[src/rtl/zone_event_pkg.sv]
// Shared types and constants for the zone event logger.
// Zone codes match the price threshold detector output.
package zone_event_pkg;

    typedef enum logic [1:0] {
        ZONE_IDLE = 2'b00,
        ZONE_BAND = 2'b01,
        ZONE_LOW  = 2'b10,
        ZONE_HIGH = 2'b11
    } zone_t;

    localparam int TS_MAX_WIDTH = 32;

    // Widest record; the logger packs only TS_WIDTH bits of stamp.
    typedef struct packed {
        zone_t                   from;
        zone_t                   to;
        logic [TS_MAX_WIDTH-1:0] stamp;
    } zone_event_t;

    localparam logic [7:0] DROP_CNT_MAX = 8'd255;

endpackage

[src/rtl/event_fifo.sv]
// Generic synchronous show-ahead FIFO.
// dout holds the last popped entry while empty.
module event_fifo #(
    parameter int WIDTH = 8,
    parameter int DEPTH = 8,
    localparam int AW = $clog2(DEPTH),
    localparam int CW = $clog2(DEPTH + 1)
) (
    input  logic             clk,
    input  logic             reset,
    input  logic             push,
    input  logic             pop,
    input  logic [WIDTH-1:0] din,
    output logic [WIDTH-1:0] dout,
    output logic             full,
    output logic             empty,
    output logic [CW-1:0]    count
);

    logic [WIDTH-1:0] mem [DEPTH];
    logic [WIDTH-1:0] last;
    logic [AW-1:0]    wr_ptr;
    logic [AW-1:0]    rd_ptr;
    logic             do_push;
    logic             do_pop;

    assign full    = (count == CW'(DEPTH));
    assign empty   = (count == '0);
    assign do_pop  = pop && !empty;
    // A pop frees a slot in the same edge, so a full FIFO can still accept.
    assign do_push = push && (!full || do_pop);
    assign dout    = empty ? last : mem[rd_ptr];

    always_ff @(posedge clk or posedge reset) begin
        if (reset) begin
            wr_ptr <= '0;
            rd_ptr <= '0;
            count  <= '0;
            last   <= '0;
        end else begin
            if (do_push)
                wr_ptr <= wr_ptr + 1'b1;
            if (do_pop) begin
                rd_ptr <= rd_ptr + 1'b1;
                last   <= mem[rd_ptr];
            end
            if (do_push && !do_pop)
                count <= count + 1'b1;
            else if (!do_push && do_pop)
                count <= count - 1'b1;
        end
    end

    always_ff @(posedge clk) begin
        if (do_push)
            mem[wr_ptr] <= din;
    end

endmodule

[src/rtl/zone_event_logger.sv]
// Timestamps zone changes and queues them for a host reader.
// Define ZONE_EVENT_DROP_CNT_EN to build the dropped-event counter.
module zone_event_logger
    import zone_event_pkg::*;
#(
    parameter int DEPTH    = 8,
    parameter int TS_WIDTH = 16,
    localparam int CW = $clog2(DEPTH + 1)
) (
    input  logic                clk,
    input  logic                reset,
    input  logic [1:0]          zone,
    input  logic                ev_ready,
    input  logic                clr_ovf,
    output logic                ev_valid,
    output logic [1:0]          ev_from,
    output logic [1:0]          ev_to,
    output logic [TS_WIDTH-1:0] ev_time,
    output logic [CW-1:0]       ev_count,
    output logic                overflow,
    output logic [7:0]          drop_cnt
);

    localparam int W = 4 + TS_WIDTH;

    logic [1:0]          prev_zone;
    logic [TS_WIDTH-1:0] ts;
    logic                change;
    logic                full;
    logic                empty;
    logic                pop;
    logic                drop;
    logic [W-1:0]        din;
    logic [W-1:0]        dout;

    assign change = (zone != prev_zone);
    assign pop    = ev_ready && !empty;
    assign drop   = change && full && !pop;
    assign din    = {prev_zone, zone, ts};

    assign ev_valid = !empty;
    assign ev_from  = dout[W-1 -: 2];
    assign ev_to    = dout[W-3 -: 2];
    assign ev_time  = dout[TS_WIDTH-1:0];

    always_ff @(posedge clk or posedge reset) begin
        if (reset) begin
            prev_zone <= ZONE_IDLE;
            ts        <= '0;
        end else begin
            prev_zone <= zone;
            ts        <= ts + 1'b1;
        end
    end

    always_ff @(posedge clk or posedge reset) begin
        if (reset)
            overflow <= 1'b0;
        else if (drop)
            overflow <= 1'b1;
        else if (clr_ovf)
            overflow <= 1'b0;
    end

`ifdef ZONE_EVENT_DROP_CNT_EN
    // A drop coinciding with a clear restarts the count at one.
    always_ff @(posedge clk or posedge reset) begin
        if (reset)
            drop_cnt <= 8'd0;
        else if (drop && clr_ovf)
            drop_cnt <= 8'd1;
        else if (drop && drop_cnt != DROP_CNT_MAX)
            drop_cnt <= drop_cnt + 8'd1;
        else if (!drop && clr_ovf)
            drop_cnt <= 8'd0;
    end
`else
    assign drop_cnt = 8'd0;
`endif

    event_fifo #(
        .WIDTH (W),
        .DEPTH (DEPTH)
    ) u_fifo (
        .clk   (clk),
        .reset (reset),
        .push  (change),
        .pop   (pop),
        .din   (din),
        .dout  (dout),
        .full  (full),
        .empty (empty),
        .count (ev_count)
    );

endmodule

[config.mk]
export PLATFORM = asap7
export DESIGN_NAME = zone_event_logger
export DESIGN_NICKNAME = d
export VERILOG_FILES = /design/src/rtl/zone_event_pkg.sv /design/src/rtl/event_fifo.sv /design/src/rtl/zone_event_logger.sv
export SDC_FILE = /design/constraint.sdc
export NUM_CORES = 1
export LEC_CHECK = 0
export BUFFER_PORTS_ARGS = -buffer_cell BUFx2_ASAP7_75t_R
export CAP_MARGIN = 10
export CORE_UTILIZATION = 40
export CORNER = TC
export CTS_BUF_LIST = BUFx4_ASAP7_75t_R
export DETAILED_ROUTE_END_ITERATION = 8
export SLEW_MARGIN = 20
export SYNTH_ARGS = -nofsm -noshare
export SYNTH_HDL_FRONTEND = slang
export SYNTH_SLANG_ARGS = --single-unit
[constraint.sdc]
# times in ps, capacitances in fF
create_clock -name clk -period 510 [get_ports clk]
set_input_delay 25.5 -clock clk [delete_from_list [all_inputs] [get_ports clk]]
set_output_delay 25.5 -clock clk [all_outputs]
set_load 0.5 [all_outputs]
**Word level (Yosys, flattened, before mapping)**

Memories as Yosys holds them, arrays and structs flattened.
Index checks and enable logic that the tools add are counted.
Widths: inputs -> output; s select.

- $add $sub $neg: 5
- Eq/ne operators: 2
- Multiplexer cells: 7
- Reductions and logical operators: 16

Operators with widths:

| operator | number |
|---|---|
| $mux 20 | 1 |
| $add 16x1->16 const B | 1 |
| $mux 4 | 2 |
| $logic_and 1x1->1 | 7 |
| $add 3x1->3 const B | 2 |
| $logic_not 1->1 | 5 |
| $add 4x1->4 const B | 1 |
| $eq 4x4->1 const B | 1 |
| $logic_not 4->1 | 1 |
| $mux 1 | 4 |
| $reduce_bool 2->1 | 2 |
| $sub 4x1->4 const B | 1 |
| $ne 2x2->1 | 1 |
| $logic_or 1x1->1 | 1 |

- Flip-flop bits (word level): 49
- RAM bits: 160
- Output and inout bits: 34
- Word-level logic and storage cells: 38
- Memories kept: 1

Memories:

| name | depth | bits a word | read ports | clocked after Yosys merged registers in | write ports | RTL line | text |
|---|---|---|---|---|---|---|---|
| u_fifo.mem | 8 | 20 | 1 | 0 | 1 | event_fifo.sv:20 | `logic [WIDTH-1:0] mem [DEPTH];` |

**Depth between registers and ports, before layout**

Gate-level depths: netlist (run 1).

- Depth in word-level cells: 10
- Mapped depth: 9
- Mapped depth without buffers: 7

**By module**

Synthesis (run 1) repeated with hierarchy kept, for this count alone.

- Cell total of the unflattened synthesis: 1186
- Area total of the unflattened synthesis: 153.906 µm²

By module, submodules not included:

| module | instances | cells each | area an instance (µm²) |
|---|---|---|---|
| event_fifo | 1 | 1098 | 140.682 |
| zone_event_logger | 1 | 88 | 13.224 |

**Worst setup path after synthesis (run 1)**

OpenSTA, ideal clock, no wires.

- Kind: reg2reg
- Start: register u_fifo.count[1]
- End: register u_fifo.count[2]
- Setup time: 18.9 ps
- Data arrival time: 312.6 ps
- Required time: 491.1 ps
- Path slack: 178.6 ps
- Cell stages (with the launch flop): 10
- Path buffers: 2
- Clock period less this slack: 331.4 ps
- Cell sequence: DFFASRHQNx1 > AND4x1 > BUFx2 > OR2x2 > BUFx2 > AND2x2 > FAx1 > OAI21x1 > OA22x2 > XNOR2x2

- Cells in the longest elaborated chain, start to end: 9
- Elaborated cells between the ends (all ways): 17

Ends and longest elaborated chain:

| element | RTL line | text |
|---|---|---|
| start: declaration | event_fifo.sv:17 | `output logic [CW-1:0] count` |
| start signal: assignment | event_fifo.sv:48 | `count <= count + 1'b1;` |
| start signal: assignment | event_fifo.sv:50 | `count <= count - 1'b1;` |
| $logic_not 4->1 | event_fifo.sv:28 | `assign empty = (count == '0);` |
| $logic_not 1->1 | event_fifo.sv:29, zone_event_logger.sv:37 |  |
| $logic_and 1x1->1 | zone_event_logger.sv:37 | `assign pop = ev_ready && !empty;` |
| $logic_and 1x1->1 | event_fifo.sv:29 | `assign do_pop = pop && !empty;` |
| $logic_or 1x1->1 | event_fifo.sv:31 | `assign do_push = push && (!full \|\| do_pop);` |
| $logic_and 1x1->1 | event_fifo.sv:31 |  |
| $logic_not 1->1 | event_fifo.sv:49 | `else if (!do_push && do_pop)` |
| $logic_and 1x1->1 | event_fifo.sv:49 |  |
| $reduce_bool 2->1 (no source line) | - |  |

Several ways; a longest one is shown, not always the timed one. The select of a mux whose other input is x is not followed.
A chain may end at the register's enable or synchronous reset.

**Final worst setup path (run 1)**

- Start: register u_fifo.rd_ptr[1]
- End: output ev_to[1]

- Cells in the longest elaborated chain, start to end: 2

Ends and longest elaborated chain:

| element | RTL line | text |
|---|---|---|
| start: declaration | event_fifo.sv:23 | `logic [AW-1:0] rd_ptr;` |
| start signal: assignment | event_fifo.sv:44 | `rd_ptr <= rd_ptr + 1'b1;` |
| $mem_v2 8x20 | - |  |
| $mux 20 | event_fifo.sv:32 | `assign dout = empty ? last : mem[rd_ptr];` |
| end: declaration | zone_event_logger.sv:17 | `output logic [1:0] ev_to,` |

No other way between the ends.

==> results.md, run 1 <==
* GP Congestion at 0.554
* Synth warn at 1
* Initial core utilization at 40.3%
* Cts bufs inserted at 40
* Routed WL at 3580 um
* GR Util All Layers at 9.27%
* Cell Rows at 72
* GRT M3 Usage at 17.9%
* Minimum clock period at 460 ps
* Max VDD drop at 0.00656 V
* Fin area at 164 sq um
* Count of input and output buffers at 31
* Post-synthesis sequential area ratio at 42.7%
* Vias in the first global route at 9,309
* Area leader, netlist: DFFHQNx1
* Final HPWL DP at 2070 um
* Later-pin clock latency in the skew report at 95 ps
* Final antenna-violating net count at 0
* Clock root buffer master: BUFx4
* Adder-Cell Fraction of Synth Area at 0.134%
* Clock sink count at 209
* Routed M3 length at 1670 um
* Layout Nets at 1,191
* Slew @ Worst Pin at 246 ps
* #FFs+latches synth at 209
* R2R setup slack at 106 ps
* Synth top cells by count: 160 x DFFHQNx1, 117 x INVx1, 106 x AO21x1
* Post-route clock period utilization at 90.2%
* Routed wl M4 at 324 um
* Core ar. at 379 sq um
* FMAX at 2170 MHz
* Area share of xor/xnor cells in the synthesized design at 2.21%
* Relative slew slack at 23.1%
* Status: completed
* Largest family of logic cells by synthesized area: compound AO/OA/AOI/OAI gates
* 1st-pass router iterations at 4
* Cell Area, Synth at 153 sq um
* Share of layout cells above drive strength 1 at 31.2%
* Post-synth top area share at 30.5%
* Setup violators final at 0
* Area Growth Syn to Fin at 7.08%
* Final core occ at 43.2%
* Crit path launch: u_fifo.rd_ptr[1]
* Crit end category: output port
* Crit path kind: register to output port
* Vias at 10,537
* RSZ-0062 raised after global routing: false
* Count leader, synth: DFFHQNx1
* Maximum buffer depth of the clock tree at 3
* Reg2Reg Depth at 4
* Synth unique cells at 36
* Total die area at 464 sq um
* # Max-Cap Violations at 0
* Simple-Gate Fraction of Synth Area at 17.4%
* GR peak layer: M2
* Compound-gate portion of the synthesized area at 28.6%
* Largest net degree at the start of global routing at 88
* Avg Inst Size Synth at 0.135 sq um
* WL/cell at 2.63 um
* Worst r2r src: prev_zone[0]
* Most used flip-flop cell after synthesis: DFFHQNx1
* Die height at 21.5 um
* First-pass GRT wire length at 5290 um
* CTS tree: done
* Top post-synthesis cells by area: DFFHQNx1 31%, DFFASRHQNx1 12%, OA21x2 6.7%, AO21x1 6.1%, OA31x2 5.7%
* Grt ovf at 0
* Hold Crit Class: input pin to register
* Vias per cell at 7.75
* Clock H-tree levels at 2
* Clock Skew at 7.49 ps
* Placed Area at 155 sq um
* CTS resizes at 0
* Ports at 40
* CP startpoint kind: register
* HP Start: zone[0]
* Max-slew violation count at 0
* Worst hold path stage count at 4
* Postcts setup bufs at 0
* # DRC at 0
* GR M2 Demand/Resource at 23.3%
* Asr flop ratio synth at 23.4%
* Clk slew on worst S/H paths at 17 ps
* Wl on M2 at 1520 um
* Die Width at 21.5 um
* CP Max Fanout at 22
* Crit path DAT at 434 ps
* Pleak at 124 nW
* Worst EP required at 485 ps
* Post-Synthesis Cells at 1,128
* Final Hold Fails at 0
* Iter 0 DRT Violations at 177
* Setup TNS at 0 ps
* N_diodes at 0
* GRT M4 Usage at 2.28%
* CTS Hold Bufs at 13
* Power Density at 17,400 nW/um^2
## worst paths after layout
kind / end
worst min-delay path: prev_zone[0]
min in group asynchronous: u_fifo.last[2]
worst max register to register: u_fifo.mem[1][5]
max in group asynchronous: u_fifo.wr_ptr[1]
worst min register to register: u_fifo.mem[6][3]
worst max-delay path: ev_to[1]
## critical path, cell delays in order, from the launching register on
cell and delay (ps):
DFFASRHQNx1 55, BUFx3 40, NOR2x1 81, OA211x2 73
AO21x1 35, OA31x2 29, BUFx2 19
## placed cells by master (no fill, tap or decap), drive strengths merged, types with 52 or more instances in the layout
cell / instances
AOI21: 72
BUF: 133
NOR2: 52
AO21: 108
INV: 124
OA21: 100
DFFHQN: 160
NAND2: 86
## flip-flops by register name, indices dropped and copies added, names as in the netlist
signal	flops
u_fifo.wr_ptr	3
prev_zone	2
u_fifo.last	20
ts	16
u_fifo.rd_ptr	3
overflow	1
u_fifo.mem	160
u_fifo.count	4
## cell families (layout without fill, tap and decap cells)
logic type                 Yosys count  after routing
xor gates and xnor gates            21             21
other                                2             57
adders and majority gates            1              1
DFF                                209            209
and+or+nand+nor                    295            295
AOI/OAI and AO/OA                  376            376
buffers and inverters              224            257
## metrics by stage
step	setup slack (ps)	std cells	hold slack [ps]	total power, mW
6_report	50.1	1360	5.48	2.85
5_1_grt	30.7	1360	1.52	2.95
4_1_cts	46.4	1360	0.742	2.85
3_5_place_dp	108	1273	44.1	2.44
3_3_place_gp	113	1273	43.8	2.43
2_1_floorplan	179	1183	15.1	2.23
## layout make-up
class,count,area [sq um]
flip-flops and latches,209,65.2
clock buffers,67,6.84
repair buffers,66,5.37
multi-input cells,693,74.0
fillers,1907,215
well taps,144,4.20
inverters,117,5.13
clock inverters,7,0.408
tie cells,57,2.49
## report_power, final
part / switching (mW) / leakage (nW) / internal, mW
combinational: 0.712 / 71.0 / 0.684
clock: 0.185 / 8.36 / 0.235
sequential: 0.143 / 45.0 / 0.893
total: 1.04 / 124 / 1.81
## metal layers
metal | vias to the layer above | part of all wire, %
M1 | 3889 | -
M4 | 78 | 9.0
M5 | 0 | 2.1
M6 | 0 | 0
M3 | 542 | 46
M7 | - | 0
M2 | 6028 | 42
Note: power is estimated with default switching activity, not from simulation.
==> inputs of run 2 (changes only) <==
CORE_UTILIZATION = 35   (was 40)
CTS_CLUSTER_SIZE = 14   (was not set)
SYNTH_HIERARCHICAL = 1   (was not set)
SYNTH_MINIMUM_KEEP_SIZE = 0   (was not set)
==> results.md, run 2 <==
* Ports at 40 (unchanged)
* Most frequent cells in the layout: 212 x AO21x1, 175 x INVx1, 160 x DFFHQNx1
* Worst setup endpoint: ev_time[5]
* Minimum clock period at 469 ps (+9.27 ps)
* Largest net degree at the start of global routing at 98 (+11%)
* Combinational fraction of design power at 47.3% (-1.6 points)
* Core ar. at 434 sq um (+15%)
* RSZ-0062 raised after global routing: false
* Worst EP required at 485 ps (about the same)
* Asr flop ratio synth at 23.4% (unchanged)
* Synth warn at 33 (+32)
* Post-synthesis sequential area ratio at 42.4% (-0.30 points)
* Final antenna-violating net count at 0 (unchanged)
* Final Hold Fails at 0 (unchanged)
* #FFs+latches synth at 209 (unchanged)
* Clock root buffer master: BUFx4
* Routed WL at 3520 um (-1.6%)
* GP Congestion at 0.538 (-2.9%)
* WL/cell at 2.48 um (-6.0%)
* Postcts setup bufs at 0 (unchanged)
* Power Density at 14,300 nW/um^2 (-18%)
* Area Growth Syn to Fin at 6.28%
* Worst hold path stage count at 4 (unchanged)
* Vias per cell at 7.46 (-3.7%)
* Fin area at 164 sq um (about the same)
* Vias at 10,615 (+0.74%)
* First-pass GRT wire length at 5300 um (about the same)
* Power share of the clock group at 17.5% (+2.8 points)
* Crit path kind: register to output port
* Iter 0 DRT Violations at 235 (+33%)
* Total power at 2.34 mW (-18%)
* Internal at 1.44 mW (-20%)
* Post-route setup slack at 40.8 ps (-9.27 ps)
* CTS resizes at 0 (unchanged)
* Crit path launch: u_fifo/rd_ptr[0]
* Setup violators final at 0 (unchanged)
* # Max-Cap Violations at 0 (unchanged)
* Die height at 23.0 um (+6.6%)
* Post-route clock period utilization at 92.0% (+1.8 points)
* Reg2Reg Depth at 8 (+4)
* Worst r2r src: u_fifo/count[1]
* Synth unique cells at 36 (unchanged)
* Relative slew slack at 32.0% (+8.9 points)
* Die Width at 23.0 um (+6.6%)
* Crit end category: output port
* Regs by FF count: u_fifo/mem (160), u_fifo/last (20), ts (16)
* Slew @ Worst Pin at 218 ps (-28.5 ps)
* Max-slew violation count at 0 (unchanged)
* Hold Crit Class: input pin to register
* Final core occ at 37.6% (-5.5 points)
* Layout Nets at 1,247 (+4.7%)
* Cell Rows at 77 (+6.9%)
* Status: completed
* Crit path DAT at 444 ps (+9 ps)
* CP Max Fanout at 97 (+340%)
* Clock sink count at 209 (unchanged)
* Max VDD drop at 0.00699 V (+6.6%)
* Top post-synthesis cells by area: DFFHQNx1 30%, DFFASRHQNx1 12%, AO21x1 12%, OA31x2 5.7%, INVx1 5.0%
* Reg2reg end: u_fifo/mem[5][14]
* Later-pin clock latency in the skew report at 93 ps (-2 ps)
* Initial core utilization at 35.4% (-4.9 points)
* Net switching power figure at 0.895 mW (-14%)
* Cts bufs inserted at 39 (-2.5%)
* Clock H-tree levels at 2 (unchanged)
* Final HPWL DP at 2090 um (+1.1%)
* Largest register FFs at 160 (unchanged)
* Switch share at 38.3% (+1.8 points)
* Count of input and output buffers at 31 (unchanged)
* R2R setup slack at 48 ps (-58 ps)
* Count leader, synth: AO21x1
* Clk slew on worst S/H paths at 18 ps (about the same)
* Cell Area, Synth at 154 sq um (+0.72%)
* Top reg by flops: u_fifo/mem
* CTS tree: done
* Synth top cells by count: 212 x AO21x1, 175 x INVx1, 160 x DFFHQNx1
* # DRC at 0 (unchanged)
* Placed Area at 156 sq um (about the same)
* CP startpoint kind: register
* Maximum buffer depth of the clock tree at 3 (unchanged)
* Clock Skew at 6.25 ps (-1.24 ps)
* Most common cell after layout, fill and taps aside: AO21x1
* GR Util All Layers at 7.93% (-1.3 points)
* Vias in the first global route at 9,364 (+0.59%)
* Share of layout cells above drive strength 1 at 22.2% (-8.9 points)
* Post-synth top area share at 30.3% (-0.22 points)
* 1st-pass router iterations at 4 (unchanged)
* Grt ovf at 0 (unchanged)
* N_diodes at 0 (unchanged)
* Sequential power share at 35.2% (-1.1 points)
* Avg Inst Size Synth at 0.130 sq um (-4.2%)
* Post-Synthesis Cells at 1,186 (+5.1%)
* FMAX at 2130 MHz (-2.0%)
* Total die area at 528 sq um (+14%)
* Area leader, netlist: DFFHQNx1
* CTS Hold Bufs at 14 (+1)
* Pleak at 131 nW (+5.6%)
* Pre-CTS WS at 55.5 ps (-52.6 ps)
* Most used flip-flop cell after synthesis: DFFHQNx1
* Setup TNS at 0 ps (unchanged)
run 2: cell count changes after synthesis, moves of 22 or more:
cell	before	now
AND3x1	26	62
OR3x1	49	11
AND4x1	22	64
INVx1	117	175
AOI21x1	72	1
BUFx2	92	70
AO21x1	106	212
OA21x2	100	22
run 2: metal layers:
| layer | wire, um | global-route usage [%] | up-vias |
|---|---|---|---|
| M7 | 0 | 0 | - |
| M2 | 1550 | 20.8 | 5965 |
| M4 | 333 | 1.88 | 65 |
| M6 | 0 | 0 | 0 |
| M1 | - | - | 4028 |
| M5 | 63 | 1.42 | 0 |
| M3 | 1580 | 14.7 | 557 |
run 2: cell type report:
type,instances,area (sq um)
fill,2143,271
multi-input combinational,693,71.5
sequential,209,65.2
inverter,175,7.65
clock buffer,65,6.63
timing repair buffer,65,5.31
tap,154,4.49
tie,57,2.49
clock inverter,5,0.292
run 2: through the flow:
step           hold WS (ps)  std cells
2_1_floorplan          15.1       1240
3_3_place_gp           45.7       1338
3_5_place_dp           45.5       1338
4_1_cts                3.00       1422
5_1_grt               0.141       1423
6_report               3.55       1423
run 2: worst min-delay path by stage:
stage                     startpoint              end  slack (ps)
after global routing         zone[1]     prev_zone[1]         0.1
after floorplan              zone[0]     prev_zone[0]          15
after detailed placement     zone[0]     prev_zone[0]          45
final                        zone[1]     prev_zone[1]           4
after CTS                      reset  u_fifo/count[0]           3
after global placement       zone[1]     prev_zone[1]          46
run 2: critical path, stage by stage (launching register included):
cell	delay (ps)
DFFASRHQNx1	87
BUFx10	49
NAND2x1	41
OA211x2	32
AO21x1	26
OA31x2	34
BUFx2	21
run 2: cell families (layout without fill, tap and decap cells):
kind of cell / count (synthesis) / after routing / synth area share, %
fa+ha+maj: 1 / 1 / 0.133
simple gates: 335 / 335 / 20.2
flops: 209 / 209 / 42.4
buf+inv: 281 / 310 / 11.1
xor+xnor: 18 / 18 / 1.93
other cells: 3 / 57 / 0.0853
compound gates: 339 / 339 / 24.2
run 2: power by group through the flow:
stage / Sequential [mW] / Combinational [mW] / Clock, mW
after detailed placement: 0.839 / 1.10 / 0
after global placement: 0.839 / 1.09 / 0
after CTS: 0.822 / 1.11 / 0.411
after floorplan: 0.822 / 0.986 / 0
final: 0.822 / 1.11 / 0.409
after global routing: 0.831 / 1.16 / 0.432
==> inputs of run 3 (changes only) <==
clock period = 540 ps   (was 510 ps; I/O delays follow)
==> results.md, run 3 (synthesized netlist as in run 2, its figures left out) <==
* Status: completed
* CP startpoint kind: register
* Slowest stage cell, crit path: DFFASRHQNx1
* WP buf/inv at 2 (unchanged)
* Regs by FF count: u_fifo/mem (160), u_fifo/last (20), ts (16)
* Layout Nets at 1,247 (unchanged)
* Most common cell after layout, fill and taps aside: AO21x1
* Critical-path cell list: BUFx10 > NAND2x1 > OA211x2 > AO21x1 > OA31x2 > BUFx2
* Relative slew slack at 35.0% (+3.0 points)
* Crit path DAT at 450 ps (+6 ps)
* Clock sink count at 209 (unchanged)
* RSZ-0062 raised after global routing: false
* Area Growth Syn to Fin at 6.28% (unchanged)
* Max VDD drop at 0.00499 V (-29%)
* Placed Area at 156 sq um (about the same)
* Post-route setup slack at 63.1 ps (+22.3 ps)
* Ports at 40 (unchanged)
* Clk slew on worst S/H paths at 19 ps (about the same)
* GR Util All Layers at 7.76% (-0.18 points)
* Minimum clock period at 477 ps
* WL/cell at 2.46 um (-0.79%)
* Worst EP required at 513 ps (+29 ps)
* Count of input and output buffers at 31 (unchanged)
* Maximum buffer depth of the clock tree at 3 (unchanged)
* Vias in the first global route at 9,333 (-0.33%)
* Later-pin clock latency in the skew report at 95 ps (+2 ps)
* Crit end category: output port
* Routed WL at 3500 um (-0.79%)
* Final antenna-violating net count at 0 (unchanged)
* Multi-input gate area at 71.5 sq um (unchanged)
* Largest net degree at the start of global routing at 53 (-46%)
* Routed M3 length at 1570 um (-0.44%)
* Initial core utilization at 35.4% (unchanged)
* Final HPWL DP at 2090 um (about the same)
* Die Width at 23.0 um (unchanged)
* Hold Crit Class: input pin to async pin
* Post-route clock period utilization at 88.3%
* 1st-pass router iterations at 4 (unchanged)
* CP Max Fanout at 52 (-46%)
* Largest register FFs at 160 (unchanged)
* Cts bufs inserted at 39 (unchanged)
* Final Hold Fails at 0 (unchanged)
* Total power at 2.21 mW (-5.6%)
* Top reg by flops: u_fifo/mem
* CTS Hold Bufs at 14 (unchanged)
* Power Density at 13,500 nW/um^2 (-5.6%)
* Clock root buffer master: BUFx4
* FMAX at 2100 MHz
* Setup TNS at 0 ps (unchanged)
* First-pass GRT wire length at 5190 um (-2.0%)
* Most frequent cells in the layout: 212 x AO21x1, 175 x INVx1, 160 x DFFHQNx1
* Clock Skew at 7.06 ps (+0.807 ps)
* Vias per cell at 7.45 (-0.19%)
* Pre-CTS WS at 87.9 ps (+32.4 ps)
* Routed wl M4 at 324 um (-2.7%)
* Iter 0 DRT Violations at 215 (-8.5%)
* Total die area at 528 sq um (unchanged)
* # Max-Cap Violations at 0 (unchanged)
* Slew @ Worst Pin at 208 ps (-9.50 ps)
* Setup violators final at 0 (unchanged)
* Max-slew violation count at 0 (unchanged)
* Critical path's top delay family: flip-flops
* Postcts setup bufs at 0 (unchanged)
* Core ar. at 434 sq um (unchanged)
* Final core occ at 37.6% (unchanged)
* Grt ovf at 0 (unchanged)
* GP Congestion at 0.546 (+1.5%)
* N_diodes at 0 (unchanged)
* Wl on M2 at 1540 um (-0.97%)
* FILL cells at 2,116 (-1.3%)
* Crit path kind: register to output port
* Vias at 10,595 (-0.19%)
* Fin area at 164 sq um (unchanged)
* Clock H-tree levels at 2 (unchanged)
* # DRC at 0 (unchanged)
* Die height at 23.0 um (unchanged)
* FF+latch area at 65.2 sq um (unchanged)
* CTS tree: done
* Pleak at 131 nW (about the same)
* Cell Rows at 77 (unchanged)
* CP peak stage delay at 128 ps (+41 ps)
* CTS resizes at 0 (unchanged)
* Share of layout cells above drive strength 1 at 22.2% (unchanged)
## run 3: cell count changes in the layout (fill, tap and decap cells not counted)
cell / change
BUFx2: -1
BUFx10: +1
INVx2: -1
BUFx4: +1
BUFx6f: -3
BUFx3: +3
## run 3: final timing paths
check                                    to  slack (ps)  cells past startpoint              from
setup / recovery                ev_time[13]          63                      6  u_fifo/rd_ptr[0]
hold / removal              u_fifo/count[1]           4                      5             reset
setup reg to reg           u_fifo/mem[4][3]          81                      8   u_fifo/count[0]
hold reg to reg                       ts[0]          60                      0             ts[0]
max in group asynchronous             ts[3]         492                      4             reset
min in group clk               prev_zone[0]          10                      4           zone[0]
## run 3: where the power goes
part | internal, mW | total (mW) | switching [mW]
logic | 0.457 | 1.03 | 0.571
registers | 0.689 | 0.788 | 0.0994
clock network | 0.217 | 0.390 | 0.172
## run 3: area by class of cell
cell class	count	area share (%)
Tap cell	154	2.75
Multi-Input combinational cell	693	43.7
Sequential cell	209	39.9
Clock buffer	66	4.12
Tie cell	57	1.52
Inverter	175	4.68
Clock inverter	4	0.143
Timing Repair Buffer	65	3.22
## run 3: worst min-delay path, cell delays in order
cell and delay (ps):
BUFx2 15, BUFx2 17, BUFx2 18, INVx1 7, BUFx3 48
## run 3: per-stage QoR
step,std cells,hold WS (ps)
3_3_place_gp,1339,48.2
2_1_floorplan,1240,16.6
5_1_grt,1423,2.40
3_5_place_dp,1339,48.3
4_1_cts,1423,5.81
6_report,1423,4.33
## run 3: layer usage
metal  GRT usage (%)  up-vias  part of all wire (%)
M2              19.9     5949                    44
M5              1.58        0                   1.9
M3              14.6      547                    45
M4              1.84       70                   9.3
M1                 -     4029                     -
M7                 0        -                     0
M6                 0        0                     0
